$ cat config.mk
export PLATFORM = ihp-sg13g2
export DESIGN_NAME = rtc_hms_alarm
export DESIGN_NICKNAME = d
export VERILOG_FILES = /design/src/rtl/rtc_pkg.sv /design/src/rtl/rtc_prescaler.sv /design/src/rtl/rtc_hms_alarm.sv
export SDC_FILE = /design/constraint.sdc
export NUM_CORES = 1
export LEC_CHECK = 0
export ABC_AREA = 1
export BUFFER_PORTS_ARGS = -buffer_cell sg13g2_buf_2
export CAP_MARGIN = 20
export CORE_UTILIZATION = 28
export CTS_CLUSTER_SIZE = 8
export DETAILED_ROUTE_END_ITERATION = 12
export PLACE_DENSITY = 0.46
export SKIP_CTS_REPAIR_TIMING = 1
export SYNTH_ARGS = -nofsm -noshare
export SYNTH_HDL_FRONTEND = slang
export SYNTH_SLANG_ARGS = --single-unit
$ cat constraint.sdc
create_clock -name clk -period 4.15 [get_ports clk]
set_clock_uncertainty 0.15 [all_clocks]
set_input_delay 0.415 -clock clk [delete_from_list [all_inputs] [get_ports clk]]
set_output_delay 0.415 -clock clk [all_outputs]
set_load 0.005 [all_outputs]
$ cat src/rtl/rtc_pkg.sv
// Shared field widths, limits and time record for the hh:mm:ss real-time clock.
package rtc_pkg;
    localparam int HH_W = 5;
    localparam int MS_W = 6;
    localparam logic [HH_W-1:0] MAX_HH = 5'd23;
    localparam logic [MS_W-1:0] MAX_MS = 6'd59;

    typedef struct packed {
        logic [HH_W-1:0] hh;
        logic [MS_W-1:0] mm;
        logic [MS_W-1:0] ss;
    } rtc_time_t;

    function automatic logic time_legal(input rtc_time_t t);
        return (t.hh <= MAX_HH) && (t.mm <= MAX_MS) && (t.ss <= MAX_MS);
    endfunction
endpackage

$ cat src/rtl/rtc_prescaler.sv
// Divides clk down to a one-cycle tick every TICKS_PER_SEC running cycles.
module rtc_prescaler #(
    parameter int TICKS_PER_SEC = 50_000_000,
    parameter int PRESC_W       = 26
) (
    input  logic clk,
    input  logic rst,
    input  logic run,
    input  logic clear,
    output logic tick
);
    localparam logic [PRESC_W-1:0] LAST = PRESC_W'(TICKS_PER_SEC - 1);

    logic [PRESC_W-1:0] count;

    assign tick = run && (count == LAST);

    always_ff @(posedge clk) begin
        if (rst || clear) count <= '0;
        else if (tick)    count <= '0;
        else if (run)     count <= count + PRESC_W'(1);
    end
endmodule

$ cat src/rtl/rtc_hms_alarm.sv
// hh:mm:ss timebase with validated load, hh:mm alarm (sticky irq) and 12-hour view.
module rtc_hms_alarm
    import rtc_pkg::*;
#(
    parameter int TICKS_PER_SEC = 50_000_000,
    parameter int PRESC_W       = 26
) (
    input  logic            clk,
    input  logic            rst,
    input  logic            run,
    input  logic            load_valid,
    input  logic [HH_W-1:0] load_hh,
    input  logic [MS_W-1:0] load_mm,
    input  logic [MS_W-1:0] load_ss,
    output logic            load_err,
    input  logic            alarm_en,
    input  logic [HH_W-1:0] alarm_hh,
    input  logic [MS_W-1:0] alarm_mm,
    input  logic            alarm_ack,
    output logic            alarm_irq,
    output logic [HH_W-1:0] hh,
    output logic [MS_W-1:0] mm,
    output logic [MS_W-1:0] ss,
    output logic [3:0]      hh12,
    output logic            pm,
    output logic            sec_tick,
    output logic            day_tick
);
    rtc_time_t cur, nxt, ld, alm;
    logic      tick, load_ok, day_wrap, match;

    assign ld      = {load_hh, load_mm, load_ss};
    assign alm     = {alarm_hh, alarm_mm, 6'd0};
    assign load_ok = load_valid && time_legal(ld);

    rtc_prescaler #(
        .TICKS_PER_SEC(TICKS_PER_SEC),
        .PRESC_W      (PRESC_W)
    ) u_presc (
        .clk  (clk),
        .rst  (rst),
        .run  (run),
        .clear(load_ok),
        .tick (tick)
    );

    always_comb begin
        nxt      = cur;
        day_wrap = (cur.ss == MAX_MS) && (cur.mm == MAX_MS) && (cur.hh == MAX_HH);
        if (cur.ss != MAX_MS) begin
            nxt.ss = cur.ss + 6'd1;
        end else begin
            nxt.ss = '0;
            if (cur.mm != MAX_MS) begin
                nxt.mm = cur.mm + 6'd1;
            end else begin
                nxt.mm = '0;
                nxt.hh = (cur.hh == MAX_HH) ? '0 : cur.hh + 5'd1;
            end
        end
    end

    // Only a counted second can hit the alarm; a load that lands on it does not.
    assign match = tick && !load_ok && alarm_en && time_legal(alm) && (nxt == alm);

    always_ff @(posedge clk) begin
        if (rst) begin
            cur       <= '0;
            sec_tick  <= 1'b0;
            day_tick  <= 1'b0;
            load_err  <= 1'b0;
            alarm_irq <= 1'b0;
        end else begin
            sec_tick <= tick && !load_ok;
            day_tick <= tick && !load_ok && day_wrap;
            load_err <= load_valid && !load_ok;
            if (load_ok)   cur <= ld;
            else if (tick) cur <= nxt;
            if (match)          alarm_irq <= 1'b1;
            else if (alarm_ack) alarm_irq <= 1'b0;
        end
    end

    assign hh = cur.hh;
    assign mm = cur.mm;
    assign ss = cur.ss;
    assign pm = (cur.hh >= 5'd12);

    always_comb begin
        hh12 = 4'(cur.hh);
        if (cur.hh == 5'd0)      hh12 = 4'd12;
        else if (cur.hh > 5'd12) hh12 = 4'(cur.hh - 5'd12);
    end
endmodule
==> flow_metrics.env, run 1 <==
export IMPL_max_slew_worst_pin_slew_ns=0.693
export IMPL_drt_wirelength_per_cell_microns=23.4
export IMPL_reg2reg_depth=17
export IMPL_detail_route_first_pass_iterations=4
export IMPL_layout_nets=513
export IMPL_layout_cell_share_with_drive_strength_beyond_1_pct=16.5
export IMPL_synth_seq_cells=47
export IMPL_clock_tree_from_tritoncts="done"
export IMPL_initial_core_utilization_pct=28.4
export IMPL_startpoint_of_the_worst_slack_reg_to_reg_timing_path="ss[0]"
export IMPL_yosysUniqueCellTypes=29
export IMPL_setup_tns_ns=0
export IMPL_track_usage_pct=5.55
export IMPL_worstPathMaxFanout=5
export IMPL_grt_max_degree=9
export IMPL_path_cells="nand2_2 > inv_1 > nand4_1 > nor2_2 > nand3_1 > inv_1 > nand2_1 > nor2_2 > nand2_1 > nor2_2 > inv_1 > o21ai_1 > o21ai_1 > xnor2_1 > nor2_1 > nand2_1 > a21oi_1"
export IMPL_critPathLaunch="ss[0]"
export IMPL_shortest_clock_period_the_worst_path_allows_after_layout_ns=2.31
export IMPL_pins_over_their_fanout_limit=0
export IMPL_fmaxAchievable_mhz=432
export IMPL_rsz0062_at_grt="false"
export IMPL_place_congestion=0.442
export IMPL_route_vias_total=2677
export IMPL_slew_headroom_pct=72.4
export IMPL_clk_insertion_delay_late_ns=0.24
export IMPL_syn_inst=364
export IMPL_cts_htree_levels=3
export IMPL_synth_top_cells_by_area="dfrbpq_1 46%, nor2_1 7.2%, inv_1 5.9%"
export IMPL_timing_critical_path_buf_inv=3
export IMPL_die_width_microns=169
export IMPL_placement_io_buffers=59
export IMPL_mostFrequentLayoutCells="59 x buf_2, 55 x inv_1, 50 x nor2_1"
export IMPL_timing_critical_path_required_ns=4.11
export IMPL_final_common_cell="buf_2"
export IMPL_worstHoldPathType="reg -> reg"
export IMPL_drtAntennaViolNets=0
export IMPL_globalRoute_totalOverflow=0
export IMPL_routed_wl_microns=11200
export IMPL_synth_seq_area_share_pct=46.0
export IMPL_placeable_core_region_sq_mm=0.0177
export IMPL_pin_count=60
export IMPL_cellLeakagePower_nw=737
export IMPL_clk_root_buffer_cell="buf_4"
export IMPL_worst_setup_path_endpoint="alarm_irq"
export IMPL_path_delay_family="simple AND/OR/NAND/NOR gates"
export IMPL_rrSetupSlack_ns=1.84
export IMPL_cellPowerDensity_mw_per_mm2=149
export IMPL_area_leader_netlist="dfrbpq_1"
export IMPL_final_core_utilization_pct=34.0
export IMPL_area_growth_pct=19.9
export IMPL_netlist_area_leader_share_pct=46.0
export IMPL_fillCellCount=1198
export IMPL_n_antenna_cell=0
export IMPL_design_die_area_sq_mm=0.0285
export IMPL_min_delay_path_depth=2
export IMPL_worstSetupPathType="reg -> reg"
export IMPL_numClockSinks=47
export IMPL_initial_antenna_violation_count=0
export IMPL_final_setup_viol_count=0
export IMPL_synth_cell_area_sq_mm=0.00501
export IMPL_num_rows=35
export IMPL_synth_area_per_cell_sq_um=13.8
export IMPL_worstSetupStartpointType="flop"
export IMPL_drtIter0Drc=119
export IMPL_hold_viol=0
export IMPL_period_share_pct=55.8
export IMPL_peakVddDrop_mv=1.75
export IMPL_grt_first_pass_wirelength_microns=17700
export IMPL_tapCellCount=0
export IMPL_fp_dieH_microns=169
export IMPL_worst_case_clock_buffer_depth=2
export IMPL_p_total_w=0.000894
export IMPL_critical_path_arrival_ns=2.28
export IMPL_worst_path_stages=17
export IMPL_cap_violations=0
export IMPL_timing_max_transition_violations_final=0
export IMPL_run_status="completed"
export IMPL_cpMaxStageDelayCell="dfrbpq_1"
export IMPL_drcViolationCount=0
export IMPL_place_hpwl_microns=9100
export IMPL_min_from="u_presc.count[21]"
export IMPL_grt_pass1_vias=2746
export IMPL_critical_path_max_stage_delay_ns=0.23
export IMPL_path_clk_slew_ns=0.05
export IMPL_dr_vias_cell=5.60
export IMPL_synth_warnings=1
export IMPL_r2r_end="alarm_irq"
export IMPL_fin_hold_ws_ns=0.169
export IMPL_crit_path_end_kind="flop"
export IMPL_number_of_buffers_created_by_cts=9
==> worst reg2reg max path: cells and delay by family (launching register included) <==
| family | cells | stage delay [ns] |
|---|---|---|
| AOI/OAI and AO/OA | 3 | 0.27 |
| xor gates and xnor gates | 1 | 0.12 |
| buffers and inverters | 3 | 0.24 |
| DFF | 1 | 0.23 |
| and+or+nand+nor | 10 | 1.17 |
==> registers in the layout, summed over array words and instances (netlist names) <==
| signal | cells |
|---|---|
| u_presc.count | 26 |
| alarm_irq | 1 |
| sec_tick | 1 |
| hh | 5 |
| load_err | 1 |
| ss | 6 |
| mm | 6 |
| day_tick | 1 |
==> worst min path at each step <==
stage,end,slack (ns)
floorplan,u_presc.count[18],0.13
global placement,alarm_irq,0.15
detailed placement,alarm_irq,0.15
CTS,u_presc.count[18],0.17
global route,ss[1],0.18
finish,u_presc.count[21],0.17
==> cells by family (layout without fill, tap and decap cells) <==
group           after synthesis  count (layout)  synth area share [%]
flops                        47              47                  46.0
other cells                   1              47                 0.145
simple gates                186             186                  32.5
xor+xnor                     13              13                  3.77
buf+inv                      63             131                  7.17
compound gates               54              54                  10.5
==> routing by layer <==
layer   up-vias  share of wire (%)  wire, microns  track usage [%]
Metal1     1437                  -              -                -
Metal2     1209                 51           5710             13.3
Metal3       31                 48           5320             9.36
Metal4        0                1.3            147                0
Metal5        -                  0              0                0
==> area by class of cell <==
| cell class | instances | area (sq um) | area share (%) |
|---|---|---|---|
| Timing Repair Buffer | 66 | 586 | 9.76 |
| Tie cell | 47 | 341 | 5.68 |
| Inverter | 55 | 301 | 5.01 |
| Sequential cell | 47 | 2300 | 38.3 |
| Clock inverter | 1 | 5.44 | 0.0906 |
| Multi-Input combinational cell | 253 | 2340 | 39.0 |
| Clock buffer | 9 | 131 | 2.17 |
==> power by group <==
part | switching (W) | total, W | internal [W]
sequential | 0.00000775 | 0.000631 | 0.000623
clock | 0.000108 | 0.000190 | 0.0000808
combinational | 0.0000420 | 0.0000739 | 0.0000319
total | 0.000158 | 0.000894 | 0.000736
==> cell usage after synthesis (all sizes together) <==
master and n:
a21o 1, a221oi 1, buf 8, and3 1, or3 1, a22oi 15
xnor2 9, nand2 40, o21ai 18, nor3 36, or4 1, nand4 15
inv 55, a21oi 19, nand2b 7, nand3 14, and2 4, nor4 5
nor2b 7, nor2 53, xor2 4, tiehi 1, nand3b 2, dfrbpq 47
==> through the flow <==
stage                     instances  area (sq um)  setup slack (ns)
after floorplan                 410          5340              2.04
after global placement          468          5870              1.73
after detailed placement        468          5870              1.67
after CTS                       478          6010              1.86
after global routing            478          6010              1.52
final                           478          6010              1.84
Note: power is estimated with default switching activity, not from simulation.
==> run 2, diff against run 1 <==
Settings changed: PLACE_DENSITY 0.46 to 0.48.
Clock period 4.15 ns to 1.9 ns, I/O delays scaled along.
==> run 2 against run 1 <==
Net effect: the flow now finishes with violations (negative setup slack); routed wire length is 6.4% higher; sequential power is 120% higher; worst setup slack worse by 1.9 ns; final cell count is 17% higher; total power is 130% higher; largest power group unchanged.
==> flow_metrics.env, run 2 (synthesized netlist as in run 1, its figures left out) <==
export IMPL_numClockSinks=47
export IMPL_dr_vias_cell=5.14
export IMPL_period_share_pct=101
export IMPL_finalWorstSetupSlack_ns=-0.0165
export IMPL_pins_over_their_fanout_limit=0
export IMPL_whs_endpoint="hh[1]"
export IMPL_cpMaxStageDelayCell="dfrbpq_2"
export IMPL_initial_core_utilization_pct=28.4
export IMPL_grt_pass1_vias=2828
export IMPL_rrSetupSlack_ns=-0.02
export IMPL_worstHoldPathType="in -> reg"
export IMPL_drcViolationCount=0
export IMPL_final_setup_viol_count=1
export IMPL_clk_insertion_delay_late_ns=0.23
export IMPL_max_flop_register="u_presc.count"
export IMPL_mostFrequentLayoutCells="74 x buf_1, 65 x buf_2, 51 x inv_1"
export IMPL_routed_wl_microns=11900
export IMPL_drtIter0Drc=156
export IMPL_route_vias_total=2867
export IMPL_clock_tree_from_tritoncts="done"
export IMPL_critical_path_max_stage_delay_ns=0.20
export IMPL_grt_first_pass_wirelength_microns=18100
export IMPL_layout_nets=587
export IMPL_placeable_core_region_sq_mm=0.0177
export IMPL_initial_antenna_violation_count=0
export IMPL_r2r_end="alarm_irq"
export IMPL_peakVddDrop_mv=5.83
export IMPL_n_antenna_cell=0
export IMPL_run_status="finished with violations"
export IMPL_worstSetupStartpointType="flop"
export IMPL_worstSetupPathType="reg -> reg"
export IMPL_place_congestion=0.462
export IMPL_area_growth_pct=35.2
export IMPL_shortest_clock_period_the_worst_path_allows_after_layout_ns=1.92
export IMPL_place_hpwl_microns=9470
export IMPL_placement_io_buffers=59
export IMPL_reg2reg_depth=17
export IMPL_worst_case_clock_buffer_depth=2
export IMPL_num_rows=35
export IMPL_drtAntennaViolNets=0
export IMPL_dpl_worst_slack_ns=-0.111
export IMPL_fp_dieH_microns=169
export IMPL_crit_path_end_kind="flop"
export IMPL_design_die_area_sq_mm=0.0285
export IMPL_violations="negative setup slack"
export IMPL_path_cells="nand2_2 > inv_2 > nand4_1 > nor2_2 > nand3_1 > inv_1 > nand2_2 > nor2_2 > nand2_2 > nor2_2 > buf_1 > xnor2_1 > xor2_1 > nand3_1 > nor2_1 > nand2_1 > a21oi_1"
export IMPL_largest_reg_flops=26
export IMPL_worstPathMaxFanout=3
export IMPL_tapCellCount=0
export IMPL_final_core_utilization_pct=38.4
export IMPL_final_common_cell="buf_1"
export IMPL_die_width_microns=169
export IMPL_timing_max_transition_violations_final=0
export IMPL_fmaxAchievable_mhz=522
export IMPL_layout_cell_share_with_drive_strength_beyond_1_pct=19.9
export IMPL_pin_count=60
export IMPL_cellLeakagePower_nw=691
export IMPL_min_from="load_hh[1]"
export IMPL_cap_violations=0
export IMPL_startpoint_of_the_worst_slack_reg_to_reg_timing_path="ss[0]"
export IMPL_fin_hold_ws_ns=0.0200
export IMPL_path_delay_family="simple AND/OR/NAND/NOR gates"
export IMPL_reg_top3="u_presc.count (26), mm (6), ss (6)"
export IMPL_drt_wirelength_per_cell_microns=21.3
export IMPL_grt_max_degree=9
export IMPL_timing_critical_path_buf_inv=3
export IMPL_min_delay_path_depth=3
export IMPL_cellPowerDensity_mw_per_mm2=298
export IMPL_path_clk_slew_ns=0.05
export IMPL_cts_htree_levels=3
export IMPL_track_usage_pct=5.64
export IMPL_detail_route_first_pass_iterations=4
export IMPL_rsz0062_at_grt="true"
export IMPL_globalRoute_totalOverflow=0
export IMPL_critical_path_arrival_ns=1.87
export IMPL_max_slew_worst_pin_slew_ns=0.206
export IMPL_clk_root_buffer_cell="buf_4"
export IMPL_number_of_buffers_created_by_cts=9
export IMPL_hold_viol=0
export IMPL_timing_critical_path_required_ns=1.86
export IMPL_slew_headroom_pct=91.8
run 2: power by group:
part           internal [W]  switching, W
combinational     0.0000829     0.0000997
clock              0.000212      0.000246
sequential          0.00136     0.0000151
run 2: how the worst max path moves through the flow:
stage | cells after the start | start | slack, ns | endpoint
floorplan | 16 | ss[0] | -0.001 | alarm_irq
global placement | 14 | u_presc.count[1] | -0.06 | u_presc.count[21]
detailed placement | 14 | u_presc.count[1] | -0.11 | u_presc.count[21]
CTS | 14 | u_presc.count[1] | -0.12 | u_presc.count[21]
global route | 17 | ss[0] | -0.19 | alarm_irq
finish | 17 | ss[0] | -0.02 | alarm_irq
run 2: worst register-to-register path, delay by kind of cell, from the launching register on:
family,cells,stage delay [ns]
flops,1,0.20
xor+xnor,2,0.27
simple gates,11,0.90
buf+inv,3,0.20
compound gates,1,0.07
run 2: area by class of cell:
| cell class | count | area [sq um] |
|---|---|---|
| Sequential cell | 47 | 2310 |
| Clock buffer | 15 | 174 |
| Timing Repair Buffer | 140 | 1200 |
| Multi-Input combinational cell | 253 | 2440 |
| Clock inverter | 1 | 5.44 |
| Inverter | 55 | 308 |
| Tie cell | 47 | 341 |
| Fill cell | 1209 | 10900 |
run 2: metrics by stage:
step           TNS [ns]  instance area (sq um)  power, W  instances
2_1_floorplan  -0.00110                   5350   0.00148        410
3_3_place_gp     -0.187                   6260   0.00157        519
3_5_place_dp     -0.407                   6260   0.00157        519
4_1_cts          -0.262                   6440   0.00203        535
5_1_grt           -1.09                   6770   0.00211        558
6_report        -0.0165                   6770   0.00202        558
run 2: layer usage:
metal / vias to the layer above / wire length (microns) / share of wire [%] / global-route usage, %
Metal5: - / 0 / 0 / 0
Metal4: 0 / 183 / 1.5 / 0
Metal3: 37 / 5370 / 45 / 9.27
Metal2: 1244 / 6330 / 53 / 13.8
Metal1: 1586 / - / - / -
